[src/rtl/sdr_upload_reader.sv]
// rtl/sdr_upload_reader.sv - HPS upload byte reader over an SDRAM window
// One-word cache in front of SDRAM ch3; misses fetch a 16-bit word, out-of-range reads return 8'hFF.
module sdr_upload_reader #(
  parameter logic [7:0]  UPLOAD_INDEX = 8'd4,
  parameter logic [23:0] BASE_ADDR    = 24'h0,
  parameter logic [24:0] SIZE_BYTES   = 25'd1024
) (
  input  logic        clk_sys,
  input  logic        reset,
  input  logic        save_trigger,
  output logic        ioctl_upload_req,
  input  logic        ioctl_upload,
  input  logic [7:0]  ioctl_index,
  input  logic [24:0] ioctl_addr,
  input  logic        ioctl_rd,
  output logic [7:0]  ioctl_din,
  output logic        ioctl_wait,
  output logic        sdr_active,
  output logic [24:1] sdr_addr,
  output logic        sdr_req,
  input  logic        sdr_rdy,
  input  logic [15:0] sdr_dout
);

  localparam logic [1:0] ST_IDLE  = 2'd0;
  localparam logic [1:0] ST_FETCH = 2'd1;
  localparam logic [1:0] ST_DRAIN = 2'd2;

  logic [1:0]  state;
  logic        active_d;
  logic        cache_valid;
  logic [23:0] cache_tag;
  logic [15:0] cache_word;
  logic [23:0] pend_tag;
  logic        pend_byte;

  logic        active;
  logic        active_rise;
  logic        in_range;
  logic        hit;
  logic [7:0]  cache_byte;
  logic [7:0]  fetch_byte;

  assign active      = ioctl_upload && (ioctl_index == UPLOAD_INDEX);
  assign active_rise = active && !active_d;
  assign in_range    = ioctl_addr < SIZE_BYTES;
  // A new upload starting this very edge must not hit on a stale word.
  assign hit         = cache_valid && !active_rise && (cache_tag == ioctl_addr[24:1]);
  assign cache_byte  = ioctl_addr[0] ? cache_word[15:8] : cache_word[7:0];
  assign fetch_byte  = pend_byte ? sdr_dout[15:8] : sdr_dout[7:0];

  always_ff @(posedge clk_sys) begin
    if (reset) begin
      state            <= ST_IDLE;
      active_d         <= 1'b0;
      cache_valid      <= 1'b0;
      cache_tag        <= 24'h0;
      cache_word       <= 16'h0;
      pend_tag         <= 24'h0;
      pend_byte        <= 1'b0;
      ioctl_upload_req <= 1'b0;
      ioctl_din        <= 8'h00;
      ioctl_wait       <= 1'b0;
      sdr_active       <= 1'b0;
      sdr_addr         <= BASE_ADDR;
      sdr_req          <= 1'b0;
    end else begin
      active_d         <= active;
      ioctl_upload_req <= save_trigger;
      case (state)
        ST_IDLE: begin
          sdr_active <= 1'b0;
          if (ioctl_rd && active) begin
            if (!in_range) begin
              ioctl_din <= 8'hFF;
            end else if (hit) begin
              ioctl_din <= cache_byte;
            end else begin
              pend_tag   <= ioctl_addr[24:1];
              pend_byte  <= ioctl_addr[0];
              sdr_addr   <= BASE_ADDR + ioctl_addr[24:1];
              sdr_req    <= 1'b1;
              ioctl_wait <= 1'b1;
              sdr_active <= 1'b1;
              state      <= ST_FETCH;
            end
          end
        end
        ST_FETCH: begin
          if (!active) begin
            // Upload aborted: release HPS now, but the SDRAM access must still complete.
            ioctl_wait <= 1'b0;
            if (sdr_rdy) begin
              sdr_req <= 1'b0;
              state   <= ST_IDLE;
            end else begin
              state   <= ST_DRAIN;
            end
          end else if (sdr_rdy) begin
            cache_word  <= sdr_dout;
            cache_tag   <= pend_tag;
            cache_valid <= 1'b1;
            ioctl_din   <= fetch_byte;
            sdr_req     <= 1'b0;
            ioctl_wait  <= 1'b0;
            state       <= ST_IDLE;
          end
        end
        ST_DRAIN: begin
          if (sdr_rdy) begin
            sdr_req <= 1'b0;
            state   <= ST_IDLE;
          end
        end
        default: begin
          sdr_req    <= 1'b0;
          ioctl_wait <= 1'b0;
          state      <= ST_IDLE;
        end
      endcase
      if (active_rise) begin
        cache_valid <= 1'b0;
      end
    end
  end

endmodule

[config.mk]
export PLATFORM = ihp-sg13g2
export DESIGN_NAME = sdr_upload_reader
export DESIGN_NICKNAME = d
export VERILOG_FILES = /design/src/rtl/sdr_upload_reader.sv
export SDC_FILE = /design/constraint.sdc
export NUM_CORES = 1
export LEC_CHECK = 0
export ABC_AREA = 1
export BUFFER_PORTS_ARGS = -buffer_cell sg13g2_buf_2
export CORE_ASPECT_RATIO = 1.4
export CORE_MARGIN = 20
export CORE_UTILIZATION = 41
export CTS_CLUSTER_DIAMETER = 80
export DETAILED_ROUTE_END_ITERATION = 8
export HOLD_SLACK_MARGIN = 0.08
export PLACE_DENSITY = 0.64
export SYNTH_ARGS = -nofsm -noshare
export SYNTH_HDL_FRONTEND = slang
export SYNTH_SLANG_ARGS = --single-unit
[constraint.sdc]
create_clock -name clk_sys -period 1.5 [get_ports clk_sys]
set_clock_uncertainty 0.05 [all_clocks]
set_input_delay 0.075 -clock clk_sys [delete_from_list [all_inputs] [get_ports clk_sys]]
set_output_delay 0.075 -clock clk_sys [all_outputs]
set_load 0.005 [all_outputs]
## Yosys cells after proc, flatten, opt, wreduce, memory -nomap -nowiden

Cells that the tools add are included.

- Register bits after elaboration: 81
- Latch bits: 0
- Bits in writable memories: 0
- Bits in read-only memories: 0
- Input bits: 55
- Word-level logic and storage cells: 69
- Memories: 0

- Add/sub/neg operators: 0
- Multiply operators: 0
- Div/mod/pow operators: 0
- Magnitude comparators: 1
- Equality and inequality tests: 12
- Shift operators: 0
- Mux-type cells: 25
- Bitwise operators: 2
- Reductions and logical operators: 17

Operators by type and width:

| operator | count |
|---|---|
| 2-to-1 mux 8 bit | 7 |
| < comparator 25 x 11 -> 1 bit (second input constant) | 1 |
| equality test 24 bit | 1 |
| case mux 8 bit (2 select lines) | 1 |
| 2-to-1 mux 2 bit | 6 |
| inequality test 2 bit (second input constant) | 5 |
| AND reduction 5 bit | 2 |
| equality test 8 x 3 -> 1 bit (second input constant) | 1 |
| 2-to-1 mux 1 bit | 8 |
| AND reduction 4 bit | 2 |
| inequality test 3 bit (second input constant) | 2 |
| case mux 2 bit (3 select lines) | 1 |
| AND reduction 3 bit | 2 |
| logical AND 1 bit | 5 |
| OR reduction 2 bit | 2 |
| case mux 1 bit (3 select lines) | 1 |
| equality test 2 x 1 -> 1 bit (second input constant) | 1 |
| equality test 2 bit (second input constant) | 1 |
| logical NOT 1 bit | 2 |
| logical NOT 2 bit | 1 |
| inequality test 2 x 1 -> 1 bit (second input constant) | 1 |
| NOT 1 bit | 2 |
| case mux 1 bit (2 select lines) | 1 |
| nonzero test 2 bit | 1 |

## Logic depth before layout (Yosys ltp)

Gate-level depths: netlist (run 1).

- Depth after elaboration: 10
- Gate-level depth with buffers: 16
- Mapped depth without buffers: 14

## Worst setup path after synthesis (run 1)

Ideal clock, no wire load.

- Path type: register to register
- Start point: reg cache_tag[8]
- End point: reg ioctl_din[1]
- Setup time: 118 ps
- Data arrival time: 1044 ps
- Data required time: 1332 ps
- Setup slack: 288 ps
- Cell stages (with the launch flop): 15
- Buffers on the path: 2
- Period minus slack after synthesis: 1212 ps
- Path through: dfrbpq_1 > xnor2_1 > nand2_1 > nor2b_1 > nand2_1 > nor2_1 > nand3_1 > nand2_2 > inv_2 > o21ai_1 > buf_2 > buf_8 > nand2_1 > nand2_1 > nor2_1

- Cells in the longest elaborated chain, start to end: 4

Ends and longest elaborated chain:

| element | line | source |
|---|---|---|
| start: declaration | 32 | `logic [23:0] cache_tag;` |
| start signal: assignment | 101 | `cache_tag <= pend_tag;` |
| equality test 24 bit | 48 | `assign hit = cache_valid && !active_rise && (cache_tag == ioctl_addr[24:1]);` |
| logical AND 1 bit | 48 |  |
| inequality test 3 bit (no line) | - |  |
| AND reduction 5 bit (no line) | - |  |
| end signal: assignment | 77 | `ioctl_din <= cache_byte;` |
| end signal: assignment | 103 | `ioctl_din <= fetch_byte;` |
| end: declaration | 16 | `output logic [7:0] ioctl_din,` |

Every way passes these cells.
A chain may end at the register's enable or synchronous reset.

## Final worst setup path (run 1)

- Start point: in ioctl_addr[2]
- End point: reg ioctl_din[5]

- Cells in the longest elaborated chain, start to end: 4

Ends and longest elaborated chain:

| element | line | source |
|---|---|---|
| start: declaration | 14 | `input logic [24:0] ioctl_addr,` |
| < comparator 25 x 11 -> 1 bit or equality test 24 bit (tied branches) | 46, 48 |  |
| 2-to-1 mux 8 bit or logical AND 1 bit (tied branches) | 74, 48 |  |
| 2-to-1 mux 8 bit or inequality test 3 bit (tied branches) | - |  |
| case mux 8 bit (2 select lines) or AND reduction 5 bit (tied branches) | - |  |

Several ways; a longest one is shown, not always the timed one. The select of a mux whose other input is x is not followed.

==> insert_results.sql, run 1 <==
INSERT INTO impl_metrics (metric_group, metric, value, unit) VALUES
('detailed_routing', 'vias', '3624', ''),
('synth', 'post_synth.cell_area_avg', '15.6', 'um^2'),
('clock_tree', 'tritoncts.num_buffers', '17', ''),
('die', 'dieArea', '30400', 'um^2'),
('clock_tree', 'ctsLongestPathBuffers', '2', ''),
('die', 'placeableCoreArea', '17500', 'um^2'),
('synth', 'synth_flop_cell', 'sg13g2_dfrbpq_1', ''),
('sta', 'setup_violations', '0', ''),
('sta', 'post_layout_min_period', '1460', 'ps'),
('synth', 'ys_top_cells_by_area', 'sg13g2_dfrbpq_1, sg13g2_o21ai_1, sg13g2_a21oi_1, sg13g2_nor2_1, sg13g2_inv_1', ''),
('detailed_routing', 'metal2Wirelength', '9.44', 'mm'),
('global_route', 'grt_max_degree', '17', ''),
('synth', 'synth-seq-area-share', '0.539', ''),
('global_route', 'grt_antenna_before_repair', '0', ''),
('synth', 'post-synth-top-count-cell', 'sg13g2_dfrbpq_1', ''),
('critical_path', 'cp-end-kind', 'flop', ''),
('outcome', 'violations', 'max-fanout violations', ''),
('power', 'power.share.combinational', '0.039', ''),
('detailed_routing', 'initialDrtViolationCount', '159', ''),
('synth', 'synthXorXnorAreaFrac', '0.0256', ''),
('sta', 'max_fanout_violation_count', '1', ''),
('detailed_routing', 'detail-route-antenna-nets', '0', ''),
('synth', 'synth.cell_area', '7360', 'um^2'),
('sta', 'tightestPinTransition', '219', 'ps'),
('clock_tree', 'cts-htree-levels', '4', ''),
('clock_tree', 'tritoncts', 'built', ''),
('detailed_routing', 'metal4WireLength', '355', 'um'),
('sta', 'finalMaxSlewViolations', '0', ''),
('clock_tree', 'cts-root-buf', 'sg13g2_buf_8', ''),
('critical_path', 'critical_path_peak_fanout', '5', ''),
('critical_path', 'cp.arrival', '1580', 'ps'),
('global_route', 'grt_overflow', '0', ''),
('global_route', 'grt_pass1_vias', '3714', ''),
('place', 'gpl.final_weighted_congestion', '0.516', ''),
('detailed_routing', 'drt-vias-per-instance', '4.99', ''),
('synth', 'post_synth_mux_area_share', '0.0197', ''),
('global_route', 'grt_first_pass_wirelength', '24.3', 'mm'),
('synth', 'synth_cell_types', '27', ''),
('outcome', 'run_status', 'complete, but fails checks', ''),
('detailed_routing', 'postRouteWirelength', '15.7', 'mm'),
('power', 'switching_power', '0.835', 'mW'),
('critical_path', 'critical_path_cell_sequence', 'dlygate4sd3_1 > buf_2 > inv_1 > nand2_1 > nand3_1 > nor2_2 > nand2_1 > nor2_1 > nand3_1 > nand2_2 > inv_2 > o21ai_1 > buf_4 > buf_1 > buf_1 > nor2_1 > nor2_1', ''),
('synth', 'yosys.area_share.simple', '0.192', ''),
('power', 'clockPowerShare', '0.428', ''),
('sta', 'finalHoldViolCount', '0', ''),
('power', 'leakage', '506', 'nW'),
('critical_path', 'cp.required', '1620', 'ps'),
('synth', 'ys.warnings.count', '1', ''),
('clock_tree', 'clk_transition_reported_paths', '30', 'ps'),
('clock_tree', 'clk-insertion-delay-late', '300', 'ps'),
('synth', 'synthesis.instances', '472', ''),
('power', 'power_switching_share', '0.152', ''),
('synth', 'combinational_family_with_the_most_area_after_synthesis', 'simple AND/OR/NAND/NOR gates', ''),
('die', 'taps', '0', ''),
('global_route', 'grtUsageTotal', '0.0718', ''),
('worst_hold_path', 'min-delay-path-class', 'input port to flop', ''),
('finish', 'ant_cells', '0', ''),
('critical_path', 'critical-path-slowest-cell', 'sg13g2_dlygate4sd3_1', ''),
('critical_path', 'start_kind', 'input port', ''),
('power', 'ir_drop', '5.11', 'mV'),
('synth', 'post_synthesis_compound_gate_area_fraction', '0.141', ''),
('detailed_routing', 'routed-wl-metal3', '5.94', 'mm'),
('die', 'pin_count', '91', ''),
('sta', 'max_slew_margin', '0.913', ''),
('power', 'power.sequential.fraction', '0.533', ''),
('detailed_routing', 'top_metal_layer_carrying_routed_signals', 'Metal4', ''),
('synth', 'synth_top_area_cell', 'sg13g2_dfrbpq_1', ''),
('die', 'die_width', '153', 'um'),
('die', 'die_h', '199', 'um'),
('synth', 'ys_top_cells_by_count', 'sg13g2_dfrbpq_1, sg13g2_inv_1, sg13g2_o21ai_1', ''),
('place', 'portBuffers', '90', '');
[stage by stage]
step           setup slack [ps]  cell area, um^2  cells
2_1_floorplan               288             7940    552
3_3_place_gp               50.4             8920    662
3_5_place_dp               52.3             8920    662
4_1_cts                    38.0            10200    724
5_1_grt                   -45.7            10300    726
6_report                   41.3            10300    726
[power groups by stage]
stage / clock network (mW) / registers, mW / logic (mW)
2_1_floorplan: 0 / 2.95 / 0.0795
3_3_place_gp: 0 / 2.95 / 0.162
3_5_place_dp: 0 / 2.95 / 0.164
4_1_cts: 2.39 / 2.92 / 0.211
5_1_grt: 2.48 / 2.92 / 0.238
6_report: 2.35 / 2.93 / 0.216
[logic make-up after synthesis]
family                    count (synthesis)
AOI/OAI and AO/OA                       114
xor gates and xnor gates                 13
buffers and inverters                    91
DFF                                      81
muxes                                     8
other                                     1
and+or+nand+nor                         164
[cell usage in the layout (no fill, tap or decap), types with 2 or more instances in the layout]
cell                  netlist  final
sg13g2_nand3_1              5      5
sg13g2_mux2_1               8      8
sg13g2_nand2_2              3      4
sg13g2_nor3_1              26     26
sg13g2_inv_2                2      2
sg13g2_tiehi                1     81
sg13g2_o21ai_1             61     61
sg13g2_buf_16               0     16
sg13g2_nor2_1              55     50
sg13g2_dfrbpq_1            81     80
sg13g2_buf_4                2      4
sg13g2_buf_2                2     98
sg13g2_nand2b_1             4      4
sg13g2_nor4_1               3      3
sg13g2_dlygate4sd3_1        0     30
sg13g2_inv_1               62     77
sg13g2_a21oi_1             53     53
sg13g2_nor2_2              14     19
sg13g2_nor3_2               6      6
sg13g2_nand2_1             42     41
sg13g2_xor2_1               5      5
sg13g2_nor2b_1              3      2
sg13g2_buf_8                2      4
sg13g2_xnor2_1              8      8
sg13g2_buf_1               20     33
[final timing paths]
| kind | slack [ps] | startpoint | cells after the start | to |
|---|---|---|---|---|
| max reg2reg | 50 | cache_tag[2] | 16 | ioctl_din[5] |
| max | 40 | ioctl_addr[2] | 17 | ioctl_din[5] |
| min | 130 | ioctl_index[4] | 5 | cache_valid |
| min reg2reg | 240 | pend_tag[23] | 2 | pend_tag[23] |
[what timing repair did]
action / 4_1_cts / 5_1_grt
setup buffers: 0 / 3
setup endpoints to repair: 0 / 25
hold endpoints to repair: 35 / 0
gates resized for setup: 0 / 12
hold buffers: 30 / 0
[layout make-up]
class / instances / area, um^2 / share of cell area
repair buffers: 168 / 1750 / 0.170
inverters: 65 / 363 / 0.0352
multi-input cells: 299 / 2810 / 0.272
clock inverters: 15 / 81.6 / 0.00792
tie cells: 81 / 588 / 0.0571
clock buffers: 17 / 749 / 0.0727
flip-flops and latches: 81 / 3970 / 0.385
[worst max-delay path, delay by kind of cell]
kind            cells  cell delay, ps
buf+inv             7             810
compound gates      1             100
simple gates        9             600
[layer usage]
metal	vias up	track usage
Metal3	67	0.0974
Metal5	-	0
Metal2	1552	0.204
Metal1	2005	-
Metal4	0	0
[sequential cells by signal (all words and copies together), names as in the netlist]
register / cells
ioctl_wait: 1
cache_valid: 1
state: 2
cache_tag: 24
cache_word: 16
ioctl_upload_req: 1
pend_byte: 1
sdr_active: 1
sdr_req: 1
pend_tag: 24
active_d: 1
ioctl_din: 8
Note: power is estimated with default switching activity, not from simulation.
==> run 2: changes to the inputs <==
--- a/config.mk
+++ b/config.mk
@@ -5,7 +5,7 @@
 export SDC_FILE = /design/constraint.sdc
 export NUM_CORES = 1
 export LEC_CHECK = 0
-export ABC_AREA = 1
+export ABC_CLOCK_PERIOD_IN_PS = 1500
 export BUFFER_PORTS_ARGS = -buffer_cell sg13g2_buf_2
 export CORE_ASPECT_RATIO = 1.4
 export CORE_MARGIN = 20
@@ -13,7 +13,7 @@
 export CTS_CLUSTER_DIAMETER = 80
 export DETAILED_ROUTE_END_ITERATION = 8
 export HOLD_SLACK_MARGIN = 0.08
-export PLACE_DENSITY = 0.64
+export PLACE_DENSITY = 0.65
 export SYNTH_ARGS = -nofsm -noshare
 export SYNTH_HDL_FRONTEND = slang
 export SYNTH_SLANG_ARGS = --single-unit
==> insert_results.sql, run 2 <==
INSERT INTO impl_metrics (metric_group, metric, value, unit) VALUES
('sta', 'final.hold.worst_slack', '108', 'ps'),
('die', 'start_util', '0.428', ''),
('critical_path', 'timing.reg2reg.worst_path_depth', '8', ''),
('sta', 'tightestPinTransition', '311', 'ps'),
('global_route', 'grtUsageTotal', '0.0741', ''),
('die', 'die_h', '197', 'um'),
('finish', 'fillCellCount', '915', ''),
('global_route', 'grt_max_degree', '17', ''),
('outcome', 'run_status', 'complete, but fails checks', ''),
('detailed_routing', 'vias', '3578', ''),
('clock_tree', 'ctsLongestPathBuffers', '2', ''),
('sta', 'layout_worst_path_cycle_share', '0.922', ''),
('synth', 'synth_cell_types', '28', ''),
('die', 'pin_count', '91', ''),
('sta', 'post_layout_min_period', '1380', 'ps'),
('detailed_routing', 'routed_wire_length_per_instance', '23.1', 'um'),
('clock_tree', 'cts-htree-levels', '4', ''),
('clock_tree', 'tritoncts.num_buffers', '17', ''),
('synth', 'post-synth-top-count-cell', 'sg13g2_nand2_1', ''),
('place', 'post_dp_hpwl', '12.7', 'mm'),
('place', 'postPlaceCellArea', '8790', 'um^2'),
('finish', 'mostFrequentLayoutCells', 'sg13g2_buf_2, sg13g2_nand2_1, sg13g2_dfrbpq_1, sg13g2_tiehi, sg13g2_a21oi_1', ''),
('worst_hold_path', 'holdPathStages', '5', ''),
('power', 'power.sequential.fraction', '0.533', ''),
('finish', 'area_delta_synth_final', '40.5', '%'),
('die', 'rows', '40', ''),
('power', 'powerDensity', '540', 'nW/um^2'),
('critical_path', 'cp.arrival', '1510', 'ps'),
('synth', 'ys.warnings.count', '1', ''),
('finish', 'layout-drive-gt1-share', '0.186', ''),
('die', 'dieArea', '30000', 'um^2'),
('finish', 'ant_cells', '0', ''),
('global_route', 'grt_antenna_before_repair', '0', ''),
('outcome', 'violations', 'max-fanout violations', ''),
('synth', 'ys_top_cells_by_count', 'sg13g2_nand2_1, sg13g2_dfrbpq_1, sg13g2_a21oi_1', ''),
('place', 'portBuffers', '90', ''),
('synth', 'ys_top_cells_by_area', 'sg13g2_dfrbpq_1, sg13g2_nand2_1, sg13g2_a21oi_1, sg13g2_nand2b_1, sg13g2_xnor2_1', ''),
('clock_tree', 'cts-root-buf', 'sg13g2_buf_8', ''),
('critical_path', 'start_kind', 'input port', ''),
('detailed_routing', 'drt-vias-per-instance', '5.24', ''),
('die', 'placeableCoreArea', '16900', 'um^2'),
('power', 'leakage', '481', 'nW'),
('clock_tree', 'clk-insertion-delay-late', '300', 'ps'),
('sta', 'clock.fmax', '0.723', 'GHz'),
('clock_tree', 'cts_sinks', '81', ''),
('place', 'worst_setup_slack_post_dpl', '-80.9', 'ps'),
('sta', 'setup_violations', '0', ''),
('detailed_routing', 'detail-route-antenna-nets', '0', ''),
('synth', 'synth.cell_area', '7230', 'um^2'),
('critical_path', 'cp-end-kind', 'flop', ''),
('detailed_routing', 'initialDrtViolationCount', '123', ''),
('power', 'total_power', '5.49', 'mW'),
('worst_hold_path', 'min-delay-path-class', 'input port to flop', ''),
('sta', 'finalHoldViolCount', '0', ''),
('sta', 'max_slew_margin', '0.876', ''),
('global_route', 'grt_overflow', '0', ''),
('synth', 'post_synth.cell_area_avg', '16.8', 'um^2'),
('power', 'switching_power', '0.829', 'mW'),
('synth', 'synth.ff_latch_count', '81', ''),
('place', 'gpl.final_weighted_congestion', '0.575', ''),
('power', 'clockPowerShare', '0.427', ''),
('finish', 'post_layout_nonfiller_instances', '683', ''),
('synth', 'synth_top_area_frac', '0.549', ''),
('synth', 'synth_flop_cell', 'sg13g2_dfrbpq_1', ''),
('job', 'max_cap_violations', '0', ''),
('place', 'dp_cells', '619', ''),
('detailed_routing', 'postRouteWirelength', '15.8', 'mm'),
('critical_path', 'critical_path_peak_fanout', '8', ''),
('power', 'power_report.internal_total', '4.66', 'mW'),
('global_route', 'grt_first_pass_wirelength', '24.6', 'mm'),
('critical_path', 'path_class', 'input port to flop', ''),
('sta', 'finalMaxSlewViolations', '0', ''),
('detailed_routing', 'post-route-drc-count', '0', ''),
('global_route', 'grt_pass1_vias', '3722', ''),
('clock_tree', 'clk_transition_reported_paths', '30', 'ps'),
('sta', 'rsz0062_at_grt', 'no', ''),
('finish', 'num-nets-final', '725', ''),
('die', 'taps', '0', ''),
('clock_tree', 'tritoncts', 'built', ''),
('synth', 'synth_top_area_cell', 'sg13g2_dfrbpq_1', ''),
('sta', 'max_fanout_violation_count', '1', ''),
('synth', 'synthesis.instances', '430', ''),
('power', 'power.share.combinational', '0.041', ''),
('detailed_routing', 'drt_first_pass_iters', '4', ''),
('power', 'ir_drop', '14.5', 'mV'),
('synth', 'synth-seq-area-share', '0.549', ''),
('power', 'power_switching_share', '0.151', ''),
('finish', 'largestRegisters', 'cache_tag: 24 flops, pend_tag: 24 flops, cache_word: 16 flops', ''),
('die', 'die_width', '152', 'um'),
('finish', 'final_common_cell', 'sg13g2_buf_2', ''),
('sta', 'final.setup.worst_slack', '117', 'ps'),
('finish', 'design_area', '10200', 'um^2'),
('critical_path', 'cp.required', '1620', 'ps');
## run 2: cell count changes in the layout (fill, tap and decap cells not counted), moves of 11 or more
cell	before	now
sg13g2_nand2b_1	4	39
sg13g2_o21ai_1	61	26
sg13g2_xnor2_1	8	24
sg13g2_a21oi_1	53	64
sg13g2_nor3_1	26	6
sg13g2_nand2_1	41	93
sg13g2_inv_1	77	17
sg13g2_nor2_2	19	1
sg13g2_and2_1	0	15
sg13g2_nor2_1	50	7
## run 2: logic make-up after synthesis
kind of cell,synth area share
compound gates,0.133
buf+inv,0.0369
flops,0.549
other cells,0.00100
simple gates,0.232
xor+xnor,0.0482
## run 2: power groups by stage
stage	Clock (mW)	Sequential [mW]	Combinational [mW]
after floorplan	0	2.95	0.0813
after global placement	0	2.95	0.168
after detailed placement	0	2.95	0.169
after CTS	2.39	2.92	0.218
after global routing	2.47	2.92	0.247
final	2.34	2.93	0.225
## run 2: cell type report
class,count,area [um^2],share of cell area
clock buffers,17,749,0.0737
multi-input cells,319,3000,0.295
flip-flops and latches,81,3970,0.390
inverters,2,10.9,0.00107
repair buffers,168,1770,0.174
clock inverters,15,81.6,0.00803
tie cells,81,588,0.0578
## run 2: worst paths after layout
path / endpoint / slack [ps] / from
max: ioctl_din[5] / 120 / ioctl_addr[2]
min: cache_valid / 110 / ioctl_upload
max reg2reg: ioctl_din[5] / 130 / cache_tag[12]
min reg2reg: pend_tag[18] / 230 / pend_tag[18]
## run 2: metal layers
layer	share of wire	GRT usage	up-vias	wire [um]
Metal4	0.021	0.00230	0	325
Metal2	0.59	0.205	1577	9330
Metal5	0	0	-	0
Metal3	0.39	0.102	62	6100
Metal1	-	-	1939	-
## run 2: critical path, cell delays in order
cell and delay, ps:
sg13g2_dlygate4sd3_1 360, sg13g2_buf_2 90, sg13g2_xnor2_1 120, sg13g2_nand4_1 150, sg13g2_nor4_2 190, sg13g2_buf_1 120
sg13g2_a21oi_2 100, sg13g2_buf_4 130, sg13g2_o21ai_1 100, sg13g2_a21oi_1 70
## run 2: what timing repair did
action | in CTS | in global routing
gates resized for setup | 0 | 2
endpoints found under the hold margin | 42 | 0
hold buffers | 31 | 0
endpoints found under the setup margin | 0 | 18
setup buffers | 0 | 1
## run 2: stage by stage
step	TNS, ps	util
2_1_floorplan	0	-
3_3_place_gp	-423	0.520
3_5_place_dp	-593	0.520
4_1_cts	0	0.599
5_1_grt	0	0.601
6_report	0	0.601
==> run 3: changes to the inputs <==
==> config.mk (replaced) <==
export PLATFORM = ihp-sg13g2
export DESIGN_NAME = sdr_upload_reader
export DESIGN_NICKNAME = d
export VERILOG_FILES = /design/src/rtl/sdr_upload_reader.sv
export SDC_FILE = /design/constraint.sdc
export NUM_CORES = 1
export LEC_CHECK = 0
export BUFFER_PORTS_ARGS = -buffer_cell sg13g2_buf_2
export CORE_ASPECT_RATIO = 1.4
export CORE_MARGIN = 20
export CORE_UTILIZATION = 45
export CTS_CLUSTER_DIAMETER = 80
export DETAILED_ROUTE_END_ITERATION = 8
export HOLD_SLACK_MARGIN = 0.08
export PLACE_DENSITY = 0.7
export SYNTH_ARGS = -nofsm -noshare
export SYNTH_HDL_FRONTEND = slang
export SYNTH_SLANG_ARGS = --single-unit
==> insert_results.sql, run 3 (same netlist as run 2, synthesis figures left out) <==
INSERT INTO impl_metrics (metric_group, metric, value, unit) VALUES
('place', 'portBuffers', '90', ''),
('finish', 'largestRegisters', 'cache_tag: 24 flops, pend_tag: 24 flops, cache_word: 16 flops', ''),
('clock_tree', 'clk-insertion-delay-late', '300', 'ps'),
('finish', 'ant_cells', '0', ''),
('power', 'leakage', '383', 'nW'),
('clock_tree', 'tritoncts.num_buffers', '17', ''),
('sta', 'post_layout_min_period', '1420', 'ps'),
('outcome', 'run_status', 'complete, but fails checks', ''),
('die', 'taps', '0', ''),
('global_route', 'grt_antenna_before_repair', '0', ''),
('clock_tree', 'clk_transition_reported_paths', '30', 'ps'),
('global_route', 'grtUsageTotal', '0.0779', ''),
('finish', 'fillCellCount', '788', ''),
('global_route', 'grt_first_pass_wirelength', '24.2', 'mm'),
('sta', 'setup_violations', '0', ''),
('critical_path', 'cp-end-kind', 'flop', ''),
('die', 'start_util', '0.472', ''),
('critical_path', 'critical_path_peak_fanout', '5', ''),
('place', 'gpl.final_weighted_congestion', '0.540', ''),
('critical_path', 'cp.required', '1630', 'ps'),
('critical_path', 'timing.reg2reg.worst_path_depth', '8', ''),
('clock_tree', 'cts-root-buf', 'sg13g2_buf_8', ''),
('clock_tree', 'cts-htree-levels', '4', ''),
('die', 'rows', '38', ''),
('detailed_routing', 'drt_first_pass_iters', '4', ''),
('sta', 'tightestPinTransition', '229', 'ps'),
('sta', 'clock.fmax', '0.702', 'GHz'),
('critical_path', 'cp.arrival', '1560', 'ps'),
('finish', 'layout-drive-gt1-share', '0.183', ''),
('global_route', 'grt_max_degree', '17', ''),
('place', 'post_dp_hpwl', '12.5', 'mm'),
('sta', 'layout_worst_path_cycle_share', '0.950', ''),
('detailed_routing', 'post-route-drc-count', '0', ''),
('detailed_routing', 'detail-route-antenna-nets', '0', ''),
('die', 'die_h', '190', 'um'),
('detailed_routing', 'initialDrtViolationCount', '228', ''),
('detailed_routing', 'drt-vias-per-instance', '5.33', ''),
('clock_tree', 'tritoncts', 'built', ''),
('worst_hold_path', 'min-delay-path-class', 'input port to flop', ''),
('finish', 'area_delta_synth_final', '39.9', '%'),
('die', 'dieArea', '28000', 'um^2'),
('finish', 'final_common_cell', 'sg13g2_buf_2', ''),
('sta', 'final.hold.worst_slack', '112', 'ps'),
('clock_tree', 'ctsLongestPathBuffers', '2', ''),
('sta', 'finalMaxSlewViolations', '0', ''),
('worst_hold_path', 'holdPathStages', '5', ''),
('die', 'placeableCoreArea', '15300', 'um^2'),
('sta', 'max_slew_margin', '0.909', ''),
('sta', 'max_fanout_violation_count', '1', ''),
('detailed_routing', 'routed_wire_length_per_instance', '23.0', 'um'),
('sta', 'finalHoldViolCount', '0', ''),
('die', 'die_width', '147', 'um'),
('power', 'ir_drop', '6.76', 'mV'),
('job', 'max_cap_violations', '0', ''),
('clock_tree', 'cts_sinks', '81', ''),
('detailed_routing', 'postRouteWirelength', '15.8', 'mm'),
('finish', 'num-nets-final', '729', ''),
('global_route', 'grt_overflow', '0', ''),
('power', 'powerDensity', '543', 'nW/um^2'),
('global_route', 'grt_pass1_vias', '3776', ''),
('sta', 'fin_setup_tns', '0', 'ps'),
('outcome', 'violations', 'max-fanout violations', ''),
('finish', 'mostFrequentLayoutCells', 'sg13g2_buf_2, sg13g2_nand2_1, sg13g2_tiehi', ''),
('critical_path', 'path_class', 'input port to flop', ''),
('critical_path', 'start_kind', 'input port', ''),
('die', 'pin_count', '91', ''),
('detailed_routing', 'vias', '3663', '');
-- run 3: changes by cell type in the layout (fill, tap and decap cells not counted), sizes merged --
cell,before,now
buf,154,159
dlygate4sd3,31,30
-- run 3: worst max-delay path, cell delays in order --
cell and delay, ps:
sg13g2_dlygate4sd3_1 370, sg13g2_buf_2 90, sg13g2_xnor2_1 130, sg13g2_nand4_1 150, sg13g2_nor4_2 210, sg13g2_a21oi_2 160
sg13g2_buf_2 130, sg13g2_buf_1 100, sg13g2_o21ai_1 100, sg13g2_inv_1 40
-- run 3: per-stage QoR --
stage | std cells | total power [mW] | setup slack [ps] | utilization | cell area [um^2]
3_5_place_dp | 618 | 3.12 | 28.1 | 0.571 | 8740
2_1_floorplan | 510 | 3.03 | 240 | - | 7810
3_3_place_gp | 618 | 3.11 | 69.5 | 0.571 | 8740
6_report | 687 | 5.49 | 75.1 | 0.661 | 10100
5_1_grt | 687 | 5.64 | -9.58 | 0.661 | 10100
4_1_cts | 680 | 5.52 | 39.4 | 0.657 | 10100
-- run 3: what timing repair did --
| item | in CTS | in global routing |
|---|---|---|
| endpoints found under the setup margin | 0 | 30 |
| setup buffers | 0 | 8 |
| endpoints found under the hold margin | 31 | 0 |
| hold buffers | 30 | 0 |
| resized for setup | 0 | 4 |
-- run 3: path summary, 6_finish.rpt --
check	start	end	slack, ps
hold / removal	ioctl_rd	sdr_active	110
setup reg to reg	cache_tag[23]	ioctl_wait	100
setup / recovery	ioctl_addr[7]	ioctl_wait	80
hold reg to reg	pend_tag[15]	pend_tag[15]	230
-- run 3: area by class of cell --
cell class	count	area, um^2	share of cell area
inverter	2	10.9	0.00108
timing repair buffer	172	1720	0.170
tie	81	588	0.0581
sequential	81	3970	0.393
clock buffer	17	749	0.0741
clock inverter	15	81.6	0.00807
multi-input combinational	319	2990	0.296
-- run 3: per-layer routing --
| metal | global-route usage | part of all wire | routed length [um] | vias to the layer above |
|---|---|---|---|---|
| Metal5 | 0 | 0 | 0 | - |
| Metal4 | 0.00624 | 0.044 | 703 | 0 |
| Metal3 | 0.105 | 0.38 | 5940 | 101 |
| Metal2 | 0.214 | 0.58 | 9180 | 1605 |
| Metal1 | - | - | - | 1957 |
-- run 3: power breakdown --
part	internal (mW)	total, mW	switching (mW)
combinational	0.111	0.220	0.109
sequential	2.93	2.93	0.000259
clock	1.62	2.35	0.721
total	4.66	5.49	0.829
